===== src/rtl/alu_slice_serial.sv =====
// Multi-cycle M/S-function ALU: evaluates WIDTH bits one SLICE per clock, LSB first,
// with the inter-slice carry held in a register so the critical path is one slice.
module alu_slice_serial #(
   parameter int WIDTH = 16,
   parameter int SLICE = 4
) (
   input  logic             clk,
   input  logic             rst,
   input  logic             start_i,
   input  logic [WIDTH-1:0] a_i,
   input  logic [WIDTH-1:0] b_i,
   input  logic             m_i,
   input  logic [3:0]       s_i,
   input  logic             cin_i,
   output logic             busy_o,
   output logic             done_o,
   output logic [WIDTH-1:0] f_o,
   output logic             cout_o,
   output logic             zero_o
);

   localparam int N  = WIDTH / SLICE;
   localparam int IW = (N > 1) ? $clog2(N) : 1;

   typedef enum logic {IDLE, RUN} state_e;

   state_e           state_q, state_d;
   logic [WIDTH-1:0] a_q, a_d, b_q, b_d, part_q, part_d, f_q, f_d;
   logic             m_q, m_d, carry_q, carry_d, cout_q, cout_d, zero_q, zero_d, done_q, done_d;
   logic [3:0]       s_q, s_d;
   logic [IW-1:0]    idx_q, idx_d;

   logic [SLICE-1:0] sa, sb, x, y, lres, res;
   logic [SLICE:0]   sum;
   logic             sc;

   // Every arithmetic code is X + Y + carry for bitwise X/Y; "minus 1" adds all ones.
   always_comb begin
      sa = a_q[idx_q*SLICE +: SLICE];
      sb = b_q[idx_q*SLICE +: SLICE];
      x  = sa;
      y  = '0;
      unique case (s_q)
         4'b0000: begin x = sa;        y = '0;        end
         4'b0001: begin x = sa | sb;   y = '0;        end
         4'b0010: begin x = sa | ~sb;  y = '0;        end
         4'b0011: begin x = '0;        y = '1;        end
         4'b0100: begin x = sa;        y = sa & ~sb;  end
         4'b0101: begin x = sa | sb;   y = sa & ~sb;  end
         4'b0110: begin x = sa;        y = ~sb;       end
         4'b0111: begin x = sa & ~sb;  y = '1;        end
         4'b1000: begin x = sa;        y = sa & sb;   end
         4'b1001: begin x = sa;        y = sb;        end
         4'b1010: begin x = sa | ~sb;  y = sa & sb;   end
         4'b1011: begin x = sa & sb;   y = '1;        end
         4'b1100: begin x = sa;        y = sa;        end
         4'b1101: begin x = sa | sb;   y = sa;        end
         4'b1110: begin x = sa | ~sb;  y = sa;        end
         default: begin x = sa;        y = '1;        end
      endcase
      sum = {1'b0, x} + {1'b0, y} + {{SLICE{1'b0}}, carry_q};
      unique case (s_q)
         4'b0000: lres = ~sa;
         4'b0001: lres = ~(sa | sb);
         4'b0010: lres = ~sa & sb;
         4'b0011: lres = '0;
         4'b0100: lres = ~(sa & sb);
         4'b0101: lres = ~sb;
         4'b0110: lres = sa ^ sb;
         4'b0111: lres = sa & ~sb;
         4'b1000: lres = ~sa | sb;
         4'b1001: lres = ~(sa ^ sb);
         4'b1010: lres = sb;
         4'b1011: lres = sa & sb;
         4'b1100: lres = '1;
         4'b1101: lres = sa | ~sb;
         4'b1110: lres = sa | sb;
         default: lres = sa;
      endcase
      res = m_q ? lres : sum[SLICE-1:0];
      sc  = m_q ? 1'b0 : sum[SLICE];
   end

   always_comb begin
      state_d = state_q;
      a_d     = a_q;
      b_d     = b_q;
      m_d     = m_q;
      s_d     = s_q;
      carry_d = carry_q;
      idx_d   = idx_q;
      part_d  = part_q;
      f_d     = f_q;
      cout_d  = cout_q;
      zero_d  = zero_q;
      done_d  = 1'b0;
      unique case (state_q)
         IDLE: if (start_i) begin
            a_d     = a_i;
            b_d     = b_i;
            m_d     = m_i;
            s_d     = s_i;
            carry_d = cin_i & ~m_i;
            idx_d   = '0;
            part_d  = '0;
            state_d = RUN;
         end
         default: begin
            part_d[idx_q*SLICE +: SLICE] = res;
            carry_d = sc;
            idx_d   = idx_q + 1'b1;
            if (idx_q == IW'(N - 1)) begin
               f_d     = part_d;
               cout_d  = sc;
               zero_d  = (part_d == '0);
               done_d  = 1'b1;
               idx_d   = '0;
               state_d = IDLE;
            end
         end
      endcase
   end

   always_ff @(posedge clk or posedge rst) begin
      if (rst) begin
         state_q <= IDLE;
         a_q     <= '0;
         b_q     <= '0;
         m_q     <= 1'b0;
         s_q     <= '0;
         carry_q <= 1'b0;
         idx_q   <= '0;
         part_q  <= '0;
         f_q     <= '0;
         cout_q  <= 1'b0;
         zero_q  <= 1'b0;
         done_q  <= 1'b0;
      end else begin
         state_q <= state_d;
         a_q     <= a_d;
         b_q     <= b_d;
         m_q     <= m_d;
         s_q     <= s_d;
         carry_q <= carry_d;
         idx_q   <= idx_d;
         part_q  <= part_d;
         f_q     <= f_d;
         cout_q  <= cout_d;
         zero_q  <= zero_d;
         done_q  <= done_d;
      end
   end

   assign busy_o = (state_q == RUN);
   assign done_o = done_q;
   assign f_o    = f_q;
   assign cout_o = cout_q;
   assign zero_o = zero_q;

endmodule

===== config.mk =====
export PLATFORM = asap7
export DESIGN_NAME = alu_slice_serial
export DESIGN_NICKNAME = d
export VERILOG_FILES = /design/src/rtl/alu_slice_serial.sv
export SDC_FILE = /design/constraint.sdc
export NUM_CORES = 1
export LEC_CHECK = 0
export BUFFER_PORTS_ARGS = -buffer_cell BUFx2_ASAP7_75t_R
export CORE_UTILIZATION = 40
export CORNER = TC
export DETAILED_ROUTE_END_ITERATION = 7
export MAX_ROUTING_LAYER = M5
export SLEW_MARGIN = 20
export SYNTH_ARGS = -nofsm -noshare
export SYNTH_HDL_FRONTEND = slang
export SYNTH_SLANG_ARGS = --single-unit

===== constraint.sdc =====
# times in ps, capacitances in fF
create_clock -name clk -period 635 [get_ports clk]
set_input_delay 0 -clock clk [delete_from_list [all_inputs] [get_ports clk]]
set_output_delay 0 -clock clk [all_outputs]
set_load 1 [all_outputs]

Word-level counts from Yosys, hierarchy flattened. Index checks and enable logic that the tools add are counted.

Bits of input ports: 41. Register bits: 76.

Add/subtract/negate cells: 4. Bitwise logic cells: 15. Reductions and logical operators: 11. Muxes and demuxes: 18. Eq/ne operators: 15. Shift operators: 4.

Operators by type and width (number): 4-bit case mux with 15 select lines (1); 4-bit negation with 34-bit output (1); 4-bit by 34-bit variable shift with 16-bit output, first input constant (1); 4-bit by 34-bit variable part select with 16-bit output (1); 16-bit 2-to-1 mux (2); 16-bit by 5-bit variable part select with 4-bit output (2); 4-bit equality test, second input constant (7); 4-bit case mux with 6 select lines (1); 4-bit inverter (5); 4-bit case mux with 5 select lines (1); 16-bit bitwise mux (1); 4-bit by 3-bit equality test with 1-bit output, second input constant (4); 16-bit zero test (1); 4-bit AND (3); 4-bit OR (3); 3-bit OR reduction (4); 4-bit by 2-bit equality test with 1-bit output, second input constant (2); 1-bit 2-to-1 mux (8); 2-bit 2-to-1 mux (3); 4-bit by 4-bit adder with 5-bit output (1); 5-bit by 1-bit adder with 5-bit output (1); 4-bit by 1-bit equality test with 1-bit output, second input constant (1); 4-bit zero test (1); 4-bit 2-to-1 mux (1); 8 further kinds (11).

Logic depth before layout (Yosys ltp). Gate-level depths: netlist of run 1.

Depth after elaboration: 10. Gate-level depth with buffers: 17. Gate-level depth less buffers: 15.

Worst setup path before layout of run 1. No wires, ideal clock.

Kind: register -> register. Start: reg idx_q[1]. End: reg zero_q (netlist: zero_o). Clock period less this slack: 512.3 ps. Stages on the path, launching flop included: 18. Required time: 616.1 ps. Setup time: 18.9 ps. Slack: 122.7 ps. Arrival time: 493.4 ps. Path through: DFFASRHQNx1 BUFx6f BUFx12f NAND2x1 OA211x2 AO21x1 OA31x2 OR3x1 FAx1 INVx1 NAND2x1 AND2x2 AO21x1 AND3x1 OA211x2 AND3x1 AND5x2 AO22x2.

Longest elaborated chain between the ends: 10.

RTL lines: start: declaration (line 31) `logic [IW-1:0] idx_q, idx_d;`; start signal: assignment (line 145) `idx_q <= idx_d;`; 16-bit by 5-bit variable part select with 4-bit output (line 40) `sb = b_q[idx_q*SLICE +: SLICE];`; 4-bit inverter; 4-bit AND or 4-bit OR (tied branches); 4-bit case mux with 6 select lines or 4-bit case mux with 5 select lines (tied branches) (line 43) `unique case (s_q)`; 4-bit by 4-bit adder with 5-bit output (line 61) `sum = {1'b0, x} + {1'b0, y} + {{SLICE{1'b0}}, carry_q};`; 5-bit by 1-bit adder with 5-bit output (line 61); 4-bit 2-to-1 mux (line 80) `res = m_q ? lres : sum[SLICE-1:0];`; 4-bit by 34-bit variable part select with 16-bit output (line 109) `part_d[idx_q*SLICE +: SLICE] = res;`; 16-bit bitwise mux (line 109); 16-bit zero test (line 115) `zero_d = (part_d == '0);`; end signal: assignment (line 149) `zero_q <= zero_d;`; end: declaration (line 29) `logic m_q, m_d, carry_q, carry_d, cout_q, cout_d, zero_q, zero_d, done_q, done_d;`.

Parallel ways exist; a longest one is shown, timed or not. A chain may end at the register's enable or synchronous reset.

Worst setup path in the final report of run 1. Ends and elaborated chain as after synthesis.

==> results of run 1 <==
[worst max-delay path, stage by stage, from the launching register on]
cell         delay (ps)
DFFASRHQNx1          61
BUFx6f               39
INVx3                36
OAI21x1              22
AO21x1               33
AO32x1               32
OR2x2                24
FAx1                 52
INVx1                15
NAND2x1              24
AND2x2               30
AO21x1               23
AND3x1               27
OA211x2              27
AND3x1               27
AND5x2               40
AO22x2               22
[layout make-up]
| type | count | area (um^2) |
|---|---|---|
| tie | 76 | 3.32 |
| fill | 919 | 81.2 |
| tap | 96 | 2.80 |
| timing repair buffer | 190 | 14.6 |
| multi-input combinational | 335 | 36.0 |
| clock buffer | 12 | 1.44 |
| sequential | 76 | 28.8 |
| clock inverter | 3 | 0.248 |
| inverter | 52 | 2.35 |
[metal layers]
layer  GRT usage, %  part of all wire [%]  vias up
M3             17.0                    49      254
M6                -                     0        0
M7                -                     0        -
M4             2.30                   7.2       46
M1                -                     -     2095
M5             2.02                   2.4        0
M2             20.1                    41     3021
[worst max path at each step]
stage,endpoint,slack (ps),cells after the start,from
floorplan,zero_o,123,17,idx_q[1]
global placement,zero_o,93,16,idx_q[1]
detailed placement,zero_o,83,16,idx_q[1]
CTS,zero_o,80,16,idx_q[1]
global route,zero_o,55,16,idx_q[1]
finish,zero_o,70,16,idx_q[1]
[sequential cells by signal, indices dropped and copies added (netlist names)]
name	cells
a_q	16
part_q	16
zero_o	1
m_q	1
done_o	1
s_q	4
b_q	16
f_o	16
idx_q	2
carry_q	1
busy_o	1
cout_o	1
[cell families (layout without fill, tap and decap cells)]
family | count (synthesis) | in the layout | share of synthesized area, %
compound gates | 177 | 177 | 29.5
xor+xnor | 3 | 3 | 0.707
fa+ha+maj | 2 | 2 | 0.582
buf+inv | 83 | 257 | 7.47
flops | 76 | 76 | 41.1
other cells | 1 | 76 | 0.0624
simple gates | 153 | 153 | 20.6
[through the flow]
| stage | hold slack [ps] | cell area [um^2] | utilization, % | worst slack, ps | power (W) |
|---|---|---|---|---|---|
| after floorplan | 10.7 | 73.4 | - | 123 | 0.00101 |
| after global placement | 27.2 | 78.6 | 46.0 | 93.3 | 0.00108 |
| after detailed placement | 27.3 | 78.6 | 46.0 | 83.1 | 0.00109 |
| after CTS | 0.827 | 88.7 | 51.9 | 80.3 | 0.00123 |
| after global routing | 1.66 | 89.5 | 52.4 | 54.6 | 0.00128 |
| final | 5.34 | 89.5 | 52.4 | 70.1 | 0.00123 |
[repair_timing]
action / in CTS / in global routing
endpoints found under the setup margin: 0 / 0
endpoints found under the hold margin: 50 / 19
hold buffers: 115 / 3
[power breakdown]
group	switching [W]	internal, W
logic	0.000427	0.000412
clock network	0.0000505	0.0000433
registers	0.0000536	0.000244
[layout by cell type, fill, tap and decap left out, types with 3 or more instances in the layout]
cell type and instances:
NAND2x1 66, AO21x1 27, AO211x2 3, INVx1 49, OAI22x1 3, AOI21x1 5, OAI21x1 20, AO21x2 4
AO31x2 4, TIEHIx1 76, OR3x1 14, DFFASRHQNx1 76, BUFx8 3, NAND2x2 3, AOI211x1 6, AO221x1 3
BUFx4 9, AND3x1 12, NOR2x1 14, AO32x1 3, INVx3 3, OA21x2 66, OA211x2 24, AND2x2 25
BUFx2 178, BUFx3 9, OR2x2 9
==> PnR_summary.wiki, run 1 <==
{| class="wikitable"
! Metric !! Value
|-
| Run status || completed
|-
| Upper clock frequency limit || 1.77 GHz
|-
| Wire length of the first global-routing pass || 2510 um
|-
| Number of storage elements in the synthesis netlist || 76
|-
| Fin crit share || 89.0%
|-
| Count of pins on the block boundary || 61
|-
| Average size of a mapped cell || 0.142 um^2
|-
| Post-layout min period || 565 ps
|-
| Gpl congestion || 0.619
|-
| Number of cells in the finished layout apart from fillers || 840
|-
| Detailed-routing wirelength on M2 || 639 um
|-
| Die outline width || 15.2 um
|-
| Share of synthesized registers carrying an async set or reset || 100%
|-
| CTS Buf Count || 9
|-
| Detail Placement HPWL || 1070 um
|-
| Cell count after synthesis || 495
|-
| Hold Crit Endpoint || a_q[2]
|-
| Fraction of layout instances using a drive strength above 1 || 47.8%
|-
| Total M3 wirelength after detailed routing || 763 um
|-
| Number of global-route vias before repair || 5,098
|-
| Beginning of the worst hold path || a_i[2]
|-
| Max-slew headroom || 26.3%
|-
| Path type of the worst setup path || flop to flop
|-
| Initial DRC Count || 89
|-
| Ranking of synthesized cells by area || DFFASRHQNx1 (41%), OA21x2 (9.6%), NAND2x1 (8.2%)
|-
| Number of distinct library cell variants in the gate-level netlist after synthesis || 45
|-
| Remaining Overflow, GRT || 0
|-
| Clock edge transition at the registers on the reported setup and hold paths || 24 ps
|-
| Required time worst endpoint || 683 ps
|-
| Number of cells on the worst hold path || 5
|-
| RSZ-0062 raised after global routing || no
|-
| Postcts setup bufs || 0
|-
| Actual transition at the worst max-transition pin || 236 ps
|-
| Final setup viols || 0
|-
| Cell count after placement || 705
|-
| Inserted Diodes || 0
|-
| Area fraction of the dominant cell type after synthesis || 41.1%
|-
| Nature of the critical path endpoint || flop
|-
| Pwr dens || 13,700 nW/um^2
|-
| Resized cells post-CTS || 0
|-
| Library cell with the highest instance count after synthesis || DFFASRHQNx1
|-
| PortBufs || 60
|-
| Tot GR Track Use || 11.1%
|-
| Hold Violations, Final || 0
|-
| Initial Util || 41.1%
|-
| M4 layer wire length in the routed design || 112 um
|-
| Post-DRT Antenna Nets || 0
|-
| Wire length per cell || 1.85 um
|-
| Layout-stage area growth over the synthesis result || 27.7%
|-
| Number of sinks on the clock net || 76
|-
| Element type at the critical path start || flop
|-
| # rows || 48
|-
| Startpoint of the worst register-to-register path || idx_q[1]
|-
| Number of vias in the routed layout || 5,416
|-
| TritonRoute pass-1 iters || 4
|-
| Total standard cell area after synthesis || 70.1 um^2
|-
| DRC violation count after routing || 0
|-
| Worst endpoint data arrival time || 613 ps
|-
| Flip-flop cell with the highest count after synthesis || DFFASRHQNx1
|-
| Latest clock arrival within the worst-skew pair || 64 ps
|-
| Crit path max fanout || 45
|-
| Max-slew violation count || 0
|-
| Number of buffers on the longest clock path || 2
|-
| Setup slack on the worst flop-to-flop path || 70 ps
|-
| Depth of the worst register-to-register path || 16
|-
| Portion of the post-synthesis area used by sequential elements || 41.1%
|-
| Number of warning messages in the yosys log || 1
|-
| Clock tree from TritonCTS || built
|-
| Die Y || 15.2 um
|-
| R2r endpoint || zero_o
|-
| Core region area || 171 um^2
|-
| Reported max-cap violation count || 0
|-
| Cell at the root of the clock tree || BUFx4
|-
| Most frequent cells after synthesis || DFFASRHQNx1 (76), NAND2x1 (66), OA21x2 (66), INVx1 (50), AO21x1 (27)
|-
| DIE AREA || 232 um^2
|-
| Dominant cell type by area after synthesis || DFFASRHQNx1
|-
| Total number of H-tree levels || 3
|-
| Worst hold-check path type || input port to flop
|-
| Maximum clock skew at final layout || 4.25 ps
|-
| Mean number of vias per cell || 6.45
|-
| VDD IR-drop max || 2960 uV
|-
| Maximum number of pins on one net before global-route repair || 77
|-
| Net count of the finished layout || 783
|-
| Static leakage || 60.5 nW
|-
| Final wirelength || 1550 um
|-
| Final-layout setup total negative slack || 0 ps
|}
(Power assumes the default switching activity.)
==> run 2: changes to the inputs <==
--- a/config.mk
+++ b/config.mk
@@ -5,10 +5,11 @@
 export SDC_FILE = /design/constraint.sdc
 export NUM_CORES = 1
 export LEC_CHECK = 0
-export BUFFER_PORTS_ARGS = -buffer_cell BUFx2_ASAP7_75t_R
+export BUFFER_PORTS_ARGS = -buffer_cell BUFx3_ASAP7_75t_R
 export CORE_UTILIZATION = 40
 export CORNER = TC
 export DETAILED_ROUTE_END_ITERATION = 7
+export GPL_TIMING_DRIVEN = 0
 export MAX_ROUTING_LAYER = M5
 export SLEW_MARGIN = 20
 export SYNTH_ARGS = -nofsm -noshare
==> run 2 against run 1 <==
  * Global-route usage rose by 0.23 points
  * Utilization rose by 1.7 points
  * Final area rose by 3.3%
  * Die area did not move
  * Fmax fell by 1.3%
  * Register-to-register slack got worse by 7 ps
  * First-iteration DRC count rose by 18%
  * Worst hold slack got worse by 0.61 ps
  * Critical path type unchanged
  * Largest cell class unchanged
  * Largest power group unchanged
  * Highest routed layer unchanged
==> PnR_summary.wiki, run 2 (synthesis results as in run 1) <==
{| class="wikitable"
! Metric !! Value
|-
| Number of vias in the routed layout || 5,519 (+1.9%)
|-
| Cell at the root of the clock tree || BUFx4
|-
| Nature of the critical path endpoint || flop
|-
| TritonRoute pass-1 iters || 4 (unchanged)
|-
| Initial DRC Count || 105 (+18%)
|-
| Post-layout min period || 572 ps (+7.17 ps)
|-
| Wire length per cell || 1.84 um (-0.17%)
|-
| Final setup viols || 0 (unchanged)
|-
| Number of buffers on the longest clock path || 2 (unchanged)
|-
| Worst hold-check path type || input port to asynchronous set/reset pin
|-
| Delay of the slowest critical-path stage || 61 ps (about the same)
|-
| Count of pins on the block boundary || 61 (unchanged)
|-
| Static leakage || 65.5 nW (+8.3%)
|-
| Number of global-route vias before repair || 5,286 (+3.7%)
|-
| Post-DRT Antenna Nets || 0 (unchanged)
|-
| Fin crit share || 90.1% (+1.1 points)
|-
| Inserted Diodes || 0 (unchanged)
|-
| Required time worst endpoint || 683 ps (about the same)
|-
| Standard cell with the maximum stage delay on the critical path || DFFASRHQNx1
|-
| VDD IR-drop max || 3090 uV (+4.3%)
|-
| Mean number of vias per cell || 6.40 (-0.70%)
|-
| Fill cell instance count of the final layout || 906 (-1.4%)
|-
| Share of the core filled with cells in the final layout || 54.2% (+1.7 points)
|-
| Core region area || 171 um^2 (unchanged)
|-
| Layout-stage area growth over the synthesis result || 31.9%
|-
| # rows || 48 (unchanged)
|-
| PortBufs || 60 (unchanged)
|-
| R2r endpoint || zero_o
|-
| Area taken by multi-input logic gates || 36.0 um^2 (unchanged)
|-
| Worst endpoint data arrival time || 620 ps (+8 ps)
|-
| Commonest cells after routing, fill and taps aside || BUFx2 (143), DFFASRHQNx1 (76), TIEHIx1 (76)
|-
| Initial Util || 41.1% (unchanged)
|-
| Overall power consumption || 0.00127 W (+3.2%)
|-
| Detail Placement HPWL || 1180 um (+9.6%)
|-
| Fraction of layout instances using a drive strength above 1 || 49.3% (+1.5 points)
|-
| Path type of the worst setup path || flop to flop
|-
| Startpoint of the worst register-to-register path || idx_q[1]
|-
| Depth of the worst register-to-register path || 17 (+1)
|-
| Run status || completed
|-
| Die Y || 15.2 um (unchanged)
|-
| Latest clock arrival within the worst-skew pair || 65 ps (about the same)
|-
| Final-layout setup total negative slack || 0 ps (unchanged)
|-
| Area of all sequential standard cells || 28.8 um^2 (unchanged)
|-
| Die outline width || 15.2 um (unchanged)
|-
| Clock tree from TritonCTS || built
|-
| Maximum clock skew at final layout || 4.68 ps (+0.429 ps)
|-
| Final wirelength || 1590 um (+2.4%)
|-
| Wire length of the first global-routing pass || 2560 um (+1.8%)
|-
| Total number of H-tree levels || 3 (unchanged)
|-
| Most common cell after layout, fill and taps aside || BUFx2
|-
| Upper clock frequency limit || 1.75 GHz (-1.3%)
|-
| Clock edge transition at the registers on the reported setup and hold paths || 25 ps (about the same)
|-
| Cells along the critical path || BUFx6f, BUFx12f, NAND2x1, OA211x2, AO21x1, OA31x2, OR3x1, FAx1, INVx1, NAND2x1, AND2x2, AO21x1, AND3x1, OA211x2, AND3x1, AND5x2, AO22x2
|-
| Crit path max fanout || 10 (-78%)
|-
| Tot GR Track Use || 11.3% (+0.23 points)
|-
| Worst hold slack || 4.73 ps (-0.609 ps)
|-
| DRC violation count after routing || 0 (unchanged)
|-
| Reported max-cap violation count || 0 (unchanged)
|-
| RSZ-0062 raised after global routing || no
|-
| Hold Violations, Final || 0 (unchanged)
|-
| Element type at the critical path start || flop
|-
| Gpl congestion || 0.629 (+1.6%)
|-
| Remaining Overflow, GRT || 0 (unchanged)
|-
| Maximum number of pins on one net before global-route repair || 32 (-58%)
|-
| Max-slew headroom || 65.0% (+39 points)
|-
| Net count of the finished layout || 805 (+2.8%)
|-
| Max-slew violation count || 0 (unchanged)
|-
| Actual transition at the worst max-transition pin || 112 ps (-124 ps)
|-
| Pwr dens || 13,700 nW/um^2 (about the same)
|-
| Number of sinks on the clock net || 76 (unchanged)
|-
| Setup slack on the worst flop-to-flop path || 63 ps (-7 ps)
|-
| DIE AREA || 232 um^2 (unchanged)
|-
| CTS Buf Count || 9 (unchanged)
|}
==> run 2: through the flow <==
stage               cell area (um^2)  setup slack, ps  cells
finish                          92.5             63.0    862
global route                    92.5             47.3    862
CTS                             92.5             67.9    862
detailed placement              82.0             73.6    728
global placement                81.4             74.3    726
floorplan                       73.4              123    570
==> run 2: per-layer routing <==
metal,track usage [%],vias up,routed length (um)
M7,-,-,0
M6,-,0,0
M5,2.48,0,41
M4,1.65,44,106
M3,17.7,236,795
M2,20.4,3100,646
M1,-,2139,-
==> run 2: layout make-up <==
type                       count  area share, %
clock buffer                  13           1.73
clock inverter                 2          0.189
multi-input combinational    335           38.9
inverter                      52           2.55
sequential                    76           31.1
buffer                        31           3.14
timing repair buffer         181           15.7
tap                           96           3.03
tie                           76           3.59
==> run 2: power breakdown <==
part           leakage, nW  switching, W  internal [W]
clock network         2.27     0.0000498     0.0000482
logic                 49.3      0.000441      0.000439
registers             13.9     0.0000482      0.000244
==> run 2: worst max path at each step <==
stage / cells after the start / startpoint / to
floorplan: 17 / idx_q[1] / zero_o
global placement: 16 / idx_q[1] / zero_o
detailed placement: 17 / idx_q[1] / zero_o
CTS: 17 / idx_q[1] / zero_o
global route: 17 / idx_q[1] / zero_o
finish: 17 / idx_q[1] / zero_o
==> run 2: timing repair <==
action                                 4_1_cts  5_1_grt
hold buffers                               119        0
endpoints found under the hold margin      123        0
setup buffers                                0        0
gates resized for setup                      0        0
==> run 2: worst max-delay path: cells and delay by family, from the launching register on <==
family / cells / cell delay (ps)
buf+inv: 3 / 63
compound gates: 6 / 183
flops: 1 / 61
fa+ha+maj: 1 / 39
simple gates: 7 / 203
==> run 3: changes to the inputs <==
--- a/config.mk
+++ b/config.mk
@@ -5,10 +5,10 @@
 export SDC_FILE = /design/constraint.sdc
 export NUM_CORES = 1
 export LEC_CHECK = 0
-export BUFFER_PORTS_ARGS = -buffer_cell BUFx3_ASAP7_75t_R
 export CORE_UTILIZATION = 40
 export CORNER = TC
 export DETAILED_ROUTE_END_ITERATION = 7
+export DONT_BUFFER_PORTS = 1
 export GPL_TIMING_DRIVEN = 0
 export MAX_ROUTING_LAYER = M5
 export SLEW_MARGIN = 20
==> constraint.sdc (replaced) <==
# times in ps, capacitances in fF
create_clock -name clk -period 635 [get_ports clk]
set_input_delay 0 -clock clk [delete_from_list [all_inputs] [get_ports clk]]
set_output_delay 0 -clock clk [all_outputs]
set_load 2 [all_outputs]
==> run 3 against run 2 <==
  * Fmax up 0.71%
  * Die area unchanged
  * Register-to-register slack better by 4 ps
  * Worst setup slack better by 4.0 ps
  * First-iteration DRC count up 7.6%
  * Critical path type unchanged
==> PnR_summary.wiki, run 3 (synthesis results as in run 1) <==
{| class="wikitable"
! Metric !! Value
|-
| Latest clock arrival within the worst-skew pair || 66 ps (about the same)
|-
| Worst hold-check path type || input port to flop
|-
| Initial Util || 41.1% (unchanged)
|-
| Worst hold slack || 3.55 ps (-1.17 ps)
|-
| Cell-internal power || 0.000710 W (-3.0%)
|-
| Clock edge transition at the registers on the reported setup and hold paths || 27 ps (+2 ps)
|-
| DRC violation count after routing || 0 (unchanged)
|-
| Most common cell after layout, fill and taps aside || BUFx2
|-
| Standard cell with the maximum stage delay on the critical path || DFFASRHQNx1
|-
| Fill cell instance count of the final layout || 859 (-5.2%)
|-
| Cells along the critical path || BUFx6f, BUFx3, OA211x2, AO21x1, OA31x2, OR3x1, FAx1, INVx1, NAND2x1, AND2x2, AO21x1, AND3x1, OA211x2, AND3x1, AND5x2, AO22x2
|-
| Inserted Diodes || 0 (unchanged)
|-
| Number of sinks on the clock net || 76 (unchanged)
|-
| Worst endpoint data arrival time || 616 ps (-5 ps)
|-
| Pwr dens || 13,800 nW/um^2 (+0.38%)
|-
| Total number of H-tree levels || 3 (unchanged)
|-
| Fin crit share || 89.4% (-0.63 points)
|-
| Share of total power in the clock network || 7.7% (about the same)
|-
| Element type at the critical path start || flop
|-
| Psw || 0.000544 W (+1.1%)
|-
| Nature of the critical path endpoint || flop
|-
| Depth of the worst register-to-register path || 16 (-1)
|-
| Net count of the finished layout || 793 (-1.5%)
|-
| Static leakage || 62.4 nW (-4.7%)
|-
| Delay of the slowest critical-path stage || 64 ps (+3 ps)
|-
| Maximum number of pins on one net before global-route repair || 38 (+19%)
|-
| Gpl congestion || 0.634 (+0.73%)
|-
| Detail Placement HPWL || 1120 um (-4.8%)
|-
| Post-DRT Antenna Nets || 0 (unchanged)
|-
| Run status || completed
|-
| # rows || 48 (unchanged)
|-
| Wire length of the first global-routing pass || 2510 um (-2.1%)
|-
| Actual transition at the worst max-transition pin || 66.1 ps (-45.8 ps)
|-
| Switching portion of total power || 43.4% (+1.0 points)
|-
| Resized cells post-CTS || 0 (unchanged)
|-
| VDD IR-drop max || 3970 uV (+29%)
|-
| Number of global-route vias before repair || 4,966 (-6.1%)
|-
| Max-slew violation count || 0 (unchanged)
|-
| Number of vias in the routed layout || 5,570 (+0.92%)
|-
| Tot GR Track Use || 11.2% (-0.062 points)
|-
| Number of buffers on the longest clock path || 2 (unchanged)
|-
| Share of the core filled with cells in the final layout || 53.3% (-0.89 points)
|-
| Max-slew headroom || 79.3% (+14 points)
|-
| Required time worst endpoint || 683 ps (about the same)
|-
| RSZ-0062 raised after global routing || no
|-
| Upper clock frequency limit || 1.76 GHz (+0.71%)
|-
| Path type of the worst setup path || flop to flop
|-
| Remaining Overflow, GRT || 0 (unchanged)
|-
| Initial DRC Count || 113 (+7.6%)
|-
| Reported max-cap violation count || 0 (unchanged)
|-
| Area of all sequential standard cells || 28.8 um^2 (unchanged)
|-
| Crit path max fanout || 10 (unchanged)
|-
| Fraction of layout instances using a drive strength above 1 || 48.6% (-0.74 points)
|-
| Layout-stage area growth over the synthesis result || 29.8%
|-
| Area taken by multi-input logic gates || 36.0 um^2 (unchanged)
|-
| PortBufs || 0 (-100%)
|-
| Logic gate share of total power || 69.0% (-0.3 points)
|-
| Final wirelength || 1610 um (+1.4%)
|-
| TritonRoute pass-1 iters || 4 (unchanged)
|-
| Final setup viols || 0 (unchanged)
|-
| Die Y || 15.2 um (unchanged)
|-
| CTS Buf Count || 9 (unchanged)
|-
| Post-layout min period || 568 ps (-4.02 ps)
|-
| Commonest cells after routing, fill and taps aside || BUFx2 (191), DFFASRHQNx1 (76), TIEHIx1 (76)
|-
| Part of the total power dissipated in sequential elements || 23.3% (+0.3 points)
|-
| Final-layout setup total negative slack || 0 ps (unchanged)
|-
| DIE AREA || 232 um^2 (unchanged)
|-
| Maximum clock skew at final layout || 5.31 ps (+0.623 ps)
|-
| Count of pins on the block boundary || 61 (unchanged)
|-
| Wire length per cell || 1.89 um (+2.7%)
|-
| Postcts setup bufs || 0 (unchanged)
|-
| Clock tree from TritonCTS || built
|-
| Die outline width || 15.2 um (unchanged)
|-
| Number of cells on the worst hold path || 5
|-
| Mean number of vias per cell || 6.55 (+2.2%)
|-
| Core region area || 171 um^2 (unchanged)
|-
| Cell at the root of the clock tree || BUFx4
|-
| Hold Violations, Final || 0 (unchanged)
|}
## run 3: per-layer routing
metal	global-route usage [%]	vias up	wire, um
M1	-	2117	-
M2	20.0	3082	626
M3	17.7	324	816
M4	2.28	47	128
M5	2.06	0	41
M6	-	0	0
M7	-	-	0
## run 3: path summary, 6_finish.rpt
check,from,endpoint,slack (ps)
max,idx_q[1],zero_o,67
min,s_i[2],s_q[2],4
max reg2reg,idx_q[1],zero_o,67
min reg2reg,f_o[14],f_o[14],56
max in group asynchronous,rst,b_q[10],556
min in group asynchronous,rst,cout_o,6
## run 3: repair_timing
action / 4_1_cts / 5_1_grt
endpoints found under the hold margin: 133 / 17
hold buffers: 138 / 29
endpoints found under the setup margin: 0 / 0
## run 3: final cells by class
cell class,instances,area share (%)
clock inverter,4,0.609
clock buffer,12,1.54
sequential,76,31.7
tap,96,3.08
timing repair buffer,169,14.1
buffer,31,3.19
inverter,52,2.60
tie,76,3.65
multi-input combinational,335,39.6
## run 3: power groups by stage
stage / logic [W] / clock network (W) / registers [W]
finish: 0.000865 / 0.0000963 / 0.000293
global route: 0.000907 / 0.000102 / 0.000297
CTS: 0.000858 / 0.0000968 / 0.000293
detailed placement: 0.000802 / 0 / 0.000297
global placement: 0.000794 / 0 / 0.000298
floorplan: 0.000722 / 0 / 0.000290
## run 3: stage by stage
| step | setup slack (ps) | power, W | instances | area [um^2] |
|---|---|---|---|---|
| global route | 48.1 | 0.00131 | 851 | 91.0 |
| global placement | 77.6 | 0.00109 | 666 | 76.2 |
| finish | 67.0 | 0.00125 | 851 | 91.0 |
| detailed placement | 76.0 | 0.00110 | 668 | 76.9 |
| floorplan | 123 | 0.00101 | 570 | 73.4 |
| CTS | 68.4 | 0.00125 | 822 | 88.9 |
## run 3: critical path, delay by kind of cell (launching register included)
family	cells	cell delay [ps]
buffers and inverters	3	72
adder cells (fa/ha/maj)	1	41
AO/OA/AOI/OAI	6	179
AND/OR/NAND/NOR	6	188
flip-flops	1	64
